[src/rtl/btn_pkg.sv]
// ============================================================================
// Package : btn_pkg
// Purpose : Shared types and default timing constants for the push-button
//           conditioner (FSM state encoding, default cycle counts at 27 MHz).
// Contents: btn_state_t, CLK_HZ, DEBOUNCE_CYCLES_DEF, LONG_CYCLES_DEF,
//           REPEAT_CYCLES_DEF
// Revision: 1.0 - initial release
// ============================================================================
`default_nettype none

package btn_pkg;

  typedef enum logic [2:0] {
    IDLE       = 3'd0,
    PRESS_DB   = 3'd1,
    PRESSED    = 3'd2,
    HELD       = 3'd3,
    RELEASE_DB = 3'd4
  } btn_state_t;

  localparam int CLK_HZ              = 27000000;
  localparam int DEBOUNCE_CYCLES_DEF = CLK_HZ / 50;  // 20 ms
  localparam int LONG_CYCLES_DEF     = CLK_HZ;       // 1 s
  localparam int REPEAT_CYCLES_DEF   = CLK_HZ / 10;  // 100 ms

endpackage

`default_nettype wire

[src/rtl/sync_2ff.sv]
// ============================================================================
// Module  : sync_2ff
// Purpose : Two-flop synchroniser for a single asynchronous input pin. Both
//           flops reset to RESET_VAL so the pin reads as its idle level
//           straight out of reset.
// Ports   : clk  - system clock
//           rst  - synchronous, active-low reset
//           d    - asynchronous input
//           q    - synchronised output (two clk cycles of latency)
// Revision: 1.0 - initial release
// ============================================================================
`default_nettype none

module sync_2ff #(
  parameter logic RESET_VAL = 1'b0
) (
  input  logic clk,
  input  logic rst,
  input  logic d,
  output logic q
);

  logic meta;

  always_ff @(posedge clk) begin
    if (!rst) begin
      meta <= RESET_VAL;
      q    <= RESET_VAL;
    end else begin
      meta <= d;
      q    <= meta;
    end
  end

endmodule

`default_nettype wire

[src/rtl/button_conditioner.sv]
// ============================================================================
// Module  : button_conditioner
// Purpose : Synchronises and debounces one raw push-button, producing a clean
//           pressed level plus one-cycle press, release, long-press and
//           auto-repeat events. All outputs are registered.
// Ports   : clk       - system clock
//           rst       - synchronous, active-low reset
//           btn_i     - raw asynchronous button pin
//           level_o   - debounced pressed level, active-high
//           press_o   - one-cycle pulse on accepted press
//           release_o - one-cycle pulse on accepted release
//           long_o    - one-cycle pulse when hold reaches LONG_CYCLES
//           repeat_o  - one-cycle pulse every REPEAT_CYCLES after long_o
// Revision: 1.0 - initial release
// ============================================================================
`default_nettype none

module button_conditioner
  import btn_pkg::*;
#(
  parameter int DEBOUNCE_CYCLES = DEBOUNCE_CYCLES_DEF,
  parameter int LONG_CYCLES     = LONG_CYCLES_DEF,
  parameter int REPEAT_CYCLES   = REPEAT_CYCLES_DEF,
  parameter bit ACTIVE_LOW_IN   = 1'b1
) (
  input  logic clk,
  input  logic rst,
  input  logic btn_i,
  output logic level_o,
  output logic press_o,
  output logic release_o,
  output logic long_o,
  output logic repeat_o
);

  localparam int DB_W   = $clog2(DEBOUNCE_CYCLES) + 1;
  localparam int HOLD_W = $clog2(LONG_CYCLES) + 1;
  localparam int REP_W  = $clog2((REPEAT_CYCLES > 0) ? REPEAT_CYCLES : 1) + 1;

  localparam logic [DB_W-1:0]   DB_LAST   = DB_W'(DEBOUNCE_CYCLES - 1);
  localparam logic [HOLD_W-1:0] HOLD_LAST = HOLD_W'(LONG_CYCLES - 1);
  localparam logic [REP_W-1:0]  REP_LAST  =
    REP_W'((REPEAT_CYCLES > 0) ? REPEAT_CYCLES - 1 : 0);
  localparam bit REPEAT_EN = (REPEAT_CYCLES > 0);

  // Synchroniser idles at the released pin level.
  localparam logic SYNC_RESET = ACTIVE_LOW_IN ? 1'b1 : 1'b0;

  logic sync_q;
  logic pressed;

  btn_state_t        state, state_next;
  logic [DB_W-1:0]   db_cnt, db_next;
  logic [HOLD_W-1:0] hold_cnt, hold_next;
  logic [REP_W-1:0]  rep_cnt, rep_next;
  logic              held, held_next;  // RELEASE_DB came from HELD

  logic level_next, press_next, release_next, long_next, repeat_next;

  sync_2ff #(
    .RESET_VAL(SYNC_RESET)
  ) u_sync (
    .clk(clk),
    .rst(rst),
    .d  (btn_i),
    .q  (sync_q)
  );

  assign pressed = ACTIVE_LOW_IN ? ~sync_q : sync_q;

  // State, counters and registered outputs.
  always_ff @(posedge clk) begin
    if (!rst) begin
      state     <= IDLE;
      db_cnt    <= '0;
      hold_cnt  <= '0;
      rep_cnt   <= '0;
      held      <= 1'b0;
      level_o   <= 1'b0;
      press_o   <= 1'b0;
      release_o <= 1'b0;
      long_o    <= 1'b0;
      repeat_o  <= 1'b0;
    end else begin
      state     <= state_next;
      db_cnt    <= db_next;
      hold_cnt  <= hold_next;
      rep_cnt   <= rep_next;
      held      <= held_next;
      level_o   <= level_next;
      press_o   <= press_next;
      release_o <= release_next;
      long_o    <= long_next;
      repeat_o  <= repeat_next;
    end
  end

  // Next-state and counter update. hold_cnt/rep_cnt are left untouched while
  // a release is being debounced so a short glitch only pauses the timing.
  always_comb begin
    state_next = state;
    db_next    = db_cnt;
    hold_next  = hold_cnt;
    rep_next   = rep_cnt;
    held_next  = held;
    case (state)
      IDLE: begin
        held_next = 1'b0;
        if (pressed) begin
          state_next = PRESS_DB;
          db_next    = '0;
        end
      end
      PRESS_DB: begin
        if (!pressed) begin
          state_next = IDLE;
        end else if (db_cnt == DB_LAST) begin
          state_next = PRESSED;
          hold_next  = '0;
          held_next  = 1'b0;
        end else begin
          db_next = db_cnt + 1'b1;
        end
      end
      PRESSED: begin
        if (!pressed) begin
          state_next = RELEASE_DB;
          db_next    = '0;
        end else if (hold_cnt == HOLD_LAST) begin
          state_next = HELD;
          rep_next   = '0;
          held_next  = 1'b1;
        end else begin
          hold_next = hold_cnt + 1'b1;
        end
      end
      HELD: begin
        if (!pressed) begin
          state_next = RELEASE_DB;
          db_next    = '0;
        end else if (REPEAT_EN && (rep_cnt == REP_LAST)) begin
          rep_next = '0;
        end else if (REPEAT_EN) begin
          rep_next = rep_cnt + 1'b1;
        end
      end
      RELEASE_DB: begin
        if (pressed) begin
          state_next = held ? HELD : PRESSED;
        end else if (db_cnt == DB_LAST) begin
          state_next = IDLE;
          held_next  = 1'b0;
        end else begin
          db_next = db_cnt + 1'b1;
        end
      end
      default: begin
        state_next = IDLE;
        db_next    = '0;
        hold_next  = '0;
        rep_next   = '0;
        held_next  = 1'b0;
      end
    endcase
  end

  // Output decode from the transition being taken; registered above.
  always_comb begin
    level_next   = (state_next == PRESSED) || (state_next == HELD) ||
                   (state_next == RELEASE_DB);
    press_next   = (state == PRESS_DB)   && (state_next == PRESSED);
    release_next = (state == RELEASE_DB) && (state_next == IDLE);
    long_next    = (state == PRESSED)    && (state_next == HELD);
    repeat_next  = REPEAT_EN && (state == HELD) && pressed &&
                   (rep_cnt == REP_LAST);
  end

endmodule

`default_nettype wire
[config.mk]
export PLATFORM = asap7
export DESIGN_NAME = button_conditioner
export DESIGN_NICKNAME = d
export VERILOG_FILES = /design/src/rtl/btn_pkg.sv /design/src/rtl/sync_2ff.sv /design/src/rtl/button_conditioner.sv
export SDC_FILE = /design/constraint.sdc
export NUM_CORES = 1
export LEC_CHECK = 0
export ABC_AREA = 1
export BUFFER_PORTS_ARGS = -buffer_cell BUFx2_ASAP7_75t_R
export CORE_AREA = 1.5 1.5 14 14.2
export CORNER = TC
export DETAILED_ROUTE_END_ITERATION = 16
export DIE_AREA = 0 0 15.5 15.7
export PLACE_DENSITY = 0.87
export RECOVER_POWER = 50
export SYNTH_ARGS = -nofsm -noshare
export SYNTH_HDL_FRONTEND = slang
export SYNTH_SLANG_ARGS = --single-unit
export TNS_END_PERCENT = 10
[constraint.sdc]
# times in ps, capacitances in fF
create_clock -name clk -period 465 [get_ports clk]
set_clock_uncertainty 10 [all_clocks]
set_input_delay 23.25 -clock clk [delete_from_list [all_inputs] [get_ports clk]]
set_output_delay 23.25 -clock clk [all_outputs]
set_load 1 [all_outputs]
# Word-level counts from Yosys, hierarchy flattened
# Cells that the tools add are included.
# op_classes
addsub	3
eq_ne	19
n_mux	32
bitwise_logic	4
reduce_logical	16
# op_table
op	n
$mux 21	5
$mux 26	4
$mux 23	4
$pmux 21 s4	1
$pmux 26 s3	1
$pmux 23 s3	1
$add 26x1->26 const B	1
$eq 26x25->1 const B	1
$mux 3	8
$add 23x1->23 const B	1
$eq 23x22->1 const B	1
$add 21x1->21 const B	1
$eq 21x20->1 const B	1
$pmux 3 s5	1
$ne 2x2->1 const B	7
$eq 3x2->1 const B	4
$reduce_and 5->1	2
$reduce_and 4->1	2
$eq 3x3->1 const B	2
$logic_not 3->1	2
$mux 1	6
$reduce_or 3->1	2
$logic_and 1x1->1	5
$ne 2x1->1 const B	2
5 further kinds	9
# word_totals
regBits	81
out_inout_bits	5
elab_cells	86

# Depth between registers and ports, before layout
# Gate-level depths: netlist of run 1.
# depth
depth_word	7
ltp_mapped	12
depth_no_buf	11

# Hierarchy
# From an unflattened synthesis of run 1, not the netlist that was laid out.
# unflattened
hier_cells	725
area_unflattened_um2	84.958
# modules_own_cells
mod	instances	cells_each	area_per_inst_um2	seq_area_each_um2
button_conditioner	1	719	83.981	23.036
sync_2ff	1	6	0.977	0.583

# Least setup slack after synthesis of run 1
# OpenSTA, ideal clock, no wires.
# synth_timing
path_type	reg-to-reg
start	register db_cnt[16]
end	register hold_cnt[15]
setup_time_ps	6.7
t_arrival_ps	329.8
required_ps	448.3
path_slack_ps	118.5
path_stages_with_launch	12
n_path_buf	1
period_less_slack_ps	346.5
path_cell_list	DFFHQNx1 > AND2x4 > AND2x4 > NAND2x2 > NOR2x2 > NAND2x2 > INVx3 > OAI21x1 > NOR2x2 > BUFx12f > NAND2x2 > AOI21x1
# synth_via
elab_chain_cells	3
# synth_lines
element	line_no	source
start, declared	button_conditioner.sv:53	logic [DB_W-1:0] db_cnt, db_next;
start signal, assigned	button_conditioner.sv:86	db_cnt <= db_next;
$eq 21x20->1	button_conditioner.sv:117	end else if (db_cnt == DB_LAST) begin
$ne 2x2->1 (no line)	-	
$reduce_and 5->1 (no line)	-	
end signal, assigned	button_conditioner.sv:87	hold_cnt <= hold_next;
end, declared	button_conditioner.sv:54	logic [HOLD_W-1:0] hold_cnt, hold_next;
# No other way between the ends.
# A chain may end at the register's enable or synchronous reset.

# Worst setup path after layout of run 1
# layout_timing
start	register db_cnt[16]
end	register db_cnt[8]
# layout_via
elab_chain_cells	4
# layout_lines
element	line_no
$eq 21x20->1 *	button_conditioner.sv:117, button_conditioner.sv:150
$mux 21 *	-
$mux 21 (on tied branches)	-
$pmux 21 s4 *	-
# Every way passes the cells marked *; elsewhere a longest branch is shown, timed or not. The select of a mux whose other input is x is not followed.

==> results.json, run 1 <==
{
  "drive_above_1_share_pct": 20.9,
  "postRouteAntennaNets": 0,
  "wirelength_um": 1420,
  "critPathMaxFanout": 9,
  "hold_viol": 0,
  "root_buffer": "BUFx4",
  "drv_slew": 56,
  "fp.dieW_um": 15.5,
  "timing.fmax_mhz": 2350,
  "grt_max_degree": 56,
  "cp.required_ps": 509,
  "fillCellCount": 739,
  "cellLeakagePower_nw": 78.1,
  "fin_nets": 743,
  "slew_headroom_pct": -6.67,
  "final_util_pct": 59.2,
  "die-area_um2": 243,
  "via_per_inst": 6.81,
  "rows": 46,
  "clock_path_buffers": 2,
  "cts.clk_slew.worst_paths_ps": 31,
  "cts_tree": "done",
  "end_kind": "register",
  "fin_crit_sh_pct": 91.4,
  "num_vias": 5698,
  "slowest_stage": "DFFHQNx1",
  "initial_core_util_pct": 57.4,
  "setup_viol": 0,
  "grtUsageTotal_pct": 7.39,
  "synthCells": 733,
  "tns_ps": 0,
  "core-area_um2": 155,
  "grt_pass1_vias": 5573,
  "m3_usage_pct": 16.1,
  "fp.dieH_um": 15.7,
  "yosys_warnings": 1,
  "dp_hpwl_um": 1040,
  "crit_top_cell": "NAND2x1",
  "powerDensity_mw_per_mm2": 4150,
  "cts_resized": 0,
  "clk_latency_ps": 68,
  "grt_use_m4_pct": 1.90,
  "insertedDiodeCount": 0,
  "setup.worst_path.start_class": "register",
  "status": "finished, violations left",
  "finalWorstPathRequiredPeriod_ps": 425,
  "pin_count": 8,
  "worst_slew_pin_slew_ps": 341,
  "cp.arrival_ps": 469,
  "portBuffers": 7,
  "cts_sinks": 81,
  "timing.hold.ws_ps": 17.7,
  "firstDrtPassIters": 4,
  "syn_to_final_growth_pct": 3.13,
  "grt_pass1_wl_um": 2460,
  "maxCapViolations": 0,
  "cts-buffers-inserted": 9,
  "path_cells": "AND2x4, AND2x2, NAND2x1, NOR2x2, NAND2x1, OAI21x1, INVx1, NAND2x1, AND2x2, NOR2x1",
  "grt_overflow": 0,
  "gr-usage-m2_pct": 15.9,
  "busiest_layer": "M3",
  "max_stage_delay_ps": 79,
  "drt_iter0_drc": 91,
  "syn_avg_cell_area_um2": 0.121,
  "seq_area_frac_synth_pct": 26.6,
  "synthDistinctLibCells": 33,
  "crit_type": "register to register",
  "hp-class": "input port to register",
  "violations": "max-slew violations",
  "h-tree-depth": 3,
  "ys_ff_latch": 81,
  "drcViolationCount": 0,
  "irDropWorstVdd_mv": 2.06,
  "syn_nets": 736,
  "wire_per_inst_um": 1.70,
  "grt_setup_unrepaired": "no",
  "syn_area_um2": 88.9,
  "gp_congestion": 0.554
}
where the power goes:
part / switching (W) / internal (W)
clock: 0.0000866 / 0.0000735
sequential: 0.000000560 / 0.000205
combinational: 0.0000115 / 0.00000368
layout by cell type, fill, tap and decap left out:
master        instances
XNOR2x2               1
CKINVDCx8             1
XOR2x2               20
OA211x2               3
OA21x2               24
NAND2x1              79
INVx3                 3
AND3x1               22
BUFx6f                1
BUFx2                16
OR3x1                12
BUFx4                 9
DFFHQNx1             81
BUFx10                1
AND3x2                1
NOR2x1              100
BUFx24                1
AND4x1                8
INVx1               100
NOR3x2                1
CKINVDCx5p33          1
AOI21x1              81
BUFx3                 3
OR2x2                 7
NAND2x2              22
OAI21x1              43
INVx6                 1
OR5x1                 1
AND2x2               29
NOR2x2                5
CKINVDCx6p67          1
NAND3x1              30
OR4x1                 4
INVx2                 3
AND2x4                2
AO21x1               18
NOR3x1               10
per-layer routing:
| layer | share of wire, % | wire length [um] |
|---|---|---|
| M7 | 0 | 0 |
| M6 | 0 | 0 |
| M5 | 1.5 | 21 |
| M4 | 5.1 | 72 |
| M3 | 54 | 763 |
| M2 | 40 | 562 |
through the flow:
stage               cells  setup slack (ps)  cell area [um2]  total power [W]
finish                837              40.1             91.7         0.000381
global route          837              27.4             91.7         0.000388
CTS                   836              69.6             92.1         0.000382
detailed placement    815              71.9             89.0         0.000229
global placement      815              81.7             89.0         0.000229
floorplan             733               118             88.9         0.000231
cell type report:
type | count | area (um2) | area share [%]
well taps | 92 | 2.68 | 2.93
repair buffers | 20 | 1.57 | 1.72
flip-flops and latches | 81 | 23.6 | 25.8
multi-input cells | 523 | 56.4 | 61.5
inverters | 105 | 4.69 | 5.12
clock buffers | 11 | 1.56 | 1.70
clock inverters | 5 | 1.18 | 1.29
registers in the layout (all words and copies together) (netlist names):
name and count:
u_sync.q 1, db_cnt 21, state 3, u_sync.meta 1, repeat_o 1, hold_cnt 26, long_o 1, held 1
level_o 1, press_o 1, rep_cnt 23, release_o 1
synth_stat cells:
cell type | n | area, um2
NAND2x2 | 26 | 3.79
OAI21x1 | 43 | 5.02
BUFx3 | 2 | 0.175
AND4x1 | 8 | 0.816
OR3x1 | 12 | 1.05
INVx2 | 3 | 0.175
OR4x1 | 4 | 0.408
BUFx8 | 1 | 0.175
AND2x4 | 4 | 0.583
INVx3 | 3 | 0.219
XNOR2x2 | 1 | 0.160
BUFx16f | 5 | 1.60
NOR3x2 | 1 | 0.292
OR5x1 | 1 | 0.117
NOR3x1 | 10 | 1.60
NAND3x1 | 30 | 4.81
OA21x2 | 24 | 2.45
NOR2x2 | 5 | 0.729
INVx1 | 99 | 4.33
OA211x2 | 3 | 0.350
AND3x2 | 1 | 0.102
AO21x1 | 18 | 1.57
AND2x2 | 27 | 2.36
DFFHQNx1 | 81 | 23.6
BUFx2 | 11 | 0.802
AOI21x1 | 81 | 9.45
NAND2x1 | 75 | 6.56
BUFx6f | 2 | 0.292
XOR2x2 | 20 | 3.21
BUFx12f | 3 | 0.787
AND3x1 | 22 | 1.92
NOR2x1 | 100 | 8.75
OR2x2 | 7 | 0.612
critical path, delay by kind of cell, from the launching register on:
family	cells	cell delay (ps)
flops	1	79
simple gates	8	200
compound gates	1	49
buf+inv	1	69
path summary, 6_finish.rpt:
kind	from	endpoint	slack (ps)	cells past startpoint
hold / removal	btn_i	u_sync.meta	18	5
setup / recovery	db_cnt[16]	db_cnt[8]	40	10
setup reg to reg	db_cnt[16]	db_cnt[8]	40	10
hold reg to reg	u_sync.meta	u_sync.q	36	1
logic make-up (layout without fill, tap and decap cells):
logic type	after synthesis	count (layout)	synth area share, %
xor gates and xnor gates	21	21	3.79
DFF	81	81	26.6
and+or+nand+nor	333	333	38.8
buffers and inverters	129	141	9.63
AOI/OAI and AO/OA	169	169	21.2
what timing repair did:
item                                   4_1_cts  5_1_grt
hold buffers                                 5        1
setup buffers                                0        0
endpoints found under the hold margin       11        3
No activity file was read; power rests on OpenSTA's default activity.
==> run 2, diff against run 1 <==
Settings changed: CAP_MARGIN set to 20, GPL_TIMING_DRIVEN set to 0.
==> run 2 against run 1 <==
Compared with the run above:
- the flow now finishes without violations
- via count is 4.9% higher
- die area stayed put
- utilization is 1.4 points higher
- worst hold slack worse by 7.0 ps
- non-clock buffer count is 16 higher
- register-to-register slack better by 8 ps
- maximum frequency is 2.0% higher
- combinational power is 30% higher
- count of clock-buffer cells in the layout is 2 higher
- final cell count is 1.9% higher
- global-route usage is 0.72 points higher
- flip-flop and latch count stayed put
- critical path type unchanged
==> results.json, run 2 (synthesis results as in run 1) <==
{
  "cts_sinks": 81,
  "fillCellCount": 785,
  "pin_count": 8,
  "fin_nets": 759,
  "crit_type": "register to register",
  "drcViolationCount": 0,
  "setup_viol": 0,
  "h-tree-depth": 3,
  "setup.worst_path.start": "state[2]",
  "drt_iter0_drc": 127,
  "power_w": 0.000367,
  "cts_tree": "done",
  "finalNonFillerCells": 853,
  "hp-class": "input port to register",
  "grt_max_degree": 14,
  "r2r_setup_slack_ps": 48,
  "clk_latency_ps": 67,
  "grt_setup_unrepaired": "no",
  "whs_path_depth": 4,
  "post_cts.repair.setup_buffers": 0,
  "syn_to_final_growth_pct": 5.53,
  "finalWorstPathRequiredPeriod_ps": 417,
  "clock_path_buffers": 2,
  "cellLeakagePower_nw": 84.3,
  "insertedDiodeCount": 0,
  "largest_reg_flops": 26,
  "fp.dieH_um": 15.7,
  "portBuffers": 7,
  "initial_core_util_pct": 57.4,
  "critPathMaxFanout": 10,
  "postRouteAntennaNets": 0,
  "cp.arrival_ps": 458,
  "drive_above_1_share_pct": 22.6,
  "end_kind": "register",
  "firstDrtPassIters": 4,
  "cts-buffers-inserted": 9,
  "grt_pass1_vias": 5664,
  "core-area_um2": 155,
  "regMostFlops": "hold_cnt",
  "wirelength_um": 1580,
  "r2r-start": "state[2]",
  "final_cell_mix": "100 x INVx1, 100 x NOR2x1, 81 x AOI21x1, 81 x DFFHQNx1, 79 x NAND2x1",
  "tns_ps": 0,
  "grtUsageTotal_pct": 8.10,
  "root_buffer": "BUFx4",
  "grt_pass1_wl_um": 2630,
  "dp_cells": 832,
  "irDropWorstVdd_mv": 1.88,
  "cp.required_ps": 507,
  "reg2reg_depth": 9,
  "num_vias": 5975,
  "powerDensity_mw_per_mm2": 3920,
  "slew_headroom_pct": 62.4,
  "drv_slew": 0,
  "wire_per_inst_um": 1.85,
  "fin_crit_sh_pct": 89.6,
  "setup.worst_path.start_class": "register",
  "fp.dieW_um": 15.5,
  "via_per_inst": 7.00,
  "hold_viol": 0,
  "maxCapViolations": 0,
  "rows": 46,
  "gp_congestion": 0.565,
  "grt_overflow": 0,
  "reg_top3": "hold_cnt x26, rep_cnt x23, db_cnt x21",
  "timing.fmax_mhz": 2400,
  "dp_hpwl_um": 1180,
  "status": "finished clean",
  "min-delay-start": "rst",
  "cts.clk_slew.worst_paths_ps": 28,
  "worst_slew_pin_slew_ps": 120,
  "die-area_um2": 243
}
[run 2: worst paths after layout]
path | end
max | rep_cnt[14]
min | u_sync.q
max reg2reg | rep_cnt[14]
min reg2reg | u_sync.q
[run 2: per-stage QoR]
| stage | utilization [%] | cell area [um2] | setup WS, ps | hold slack [ps] |
|---|---|---|---|---|
| 3_5_place_dp | 59.4 | 92.1 | 83.2 | 36.4 |
| 4_1_cts | 60.9 | 94.3 | 80.6 | 8.02 |
| 6_report | 60.5 | 93.8 | 48.3 | 10.8 |
| 5_1_grt | 60.5 | 93.8 | 41.4 | 6.06 |
| 3_3_place_gp | 59.4 | 92.1 | 88.1 | 35.7 |
| 2_1_floorplan | - | 88.9 | 118 | 23.9 |
[run 2: routing by layer]
| metal | routed length, um | vias to the layer above | part of all wire, % | GRT usage [%] |
|---|---|---|---|---|
| M7 | 0 | - | 0 | 0 |
| M6 | 0 | 0 | 0 | 0 |
| M5 | 19 | 0 | 1.2 | 1.34 |
| M4 | 110 | 28 | 7.0 | 2.28 |
| M3 | 842 | 274 | 53 | 17.6 |
| M2 | 605 | 3280 | 38 | 17.6 |
| M1 | - | 2393 | - | - |
[run 2: layout make-up]
type | count | area [um2] | share of cell area, %
inverters | 105 | 4.71 | 5.02
clock buffers | 13 | 1.62 | 1.73
repair buffers | 12 | 0.875 | 0.933
well taps | 92 | 2.68 | 2.86
multi-input cells | 523 | 56.4 | 60.1
plain buffers | 24 | 3.69 | 3.93
clock inverters | 3 | 0.248 | 0.264
flip-flops and latches | 81 | 23.6 | 25.2
[run 2: what timing repair did]
action	in CTS	in global routing
hold endpoints to repair	3	0
endpoints found under the setup margin	0	0
resized for setup	0	0
hold buffers	5	0
[run 2: critical path, stage by stage, from the launching register on]
cell and delay, ps:
DFFHQNx1 77, INVx3 19, NOR2x1 26, NAND2x2 33, INVx1 56, AO21x1 41, AOI21x1 37, BUFx2 60
NAND3x1 18, AOI21x1 16
[run 2: report_power, final]
group	switching (W)	leakage [nW]	total, W	internal, W
Clock	0.0000750	2.34	0.000142	0.0000674
Sequential	0.000000306	17.7	0.000205	0.000205
Combinational	0.0000129	64.2	0.0000197	0.00000674
Total	0.0000882	84.3	0.000367	0.000279
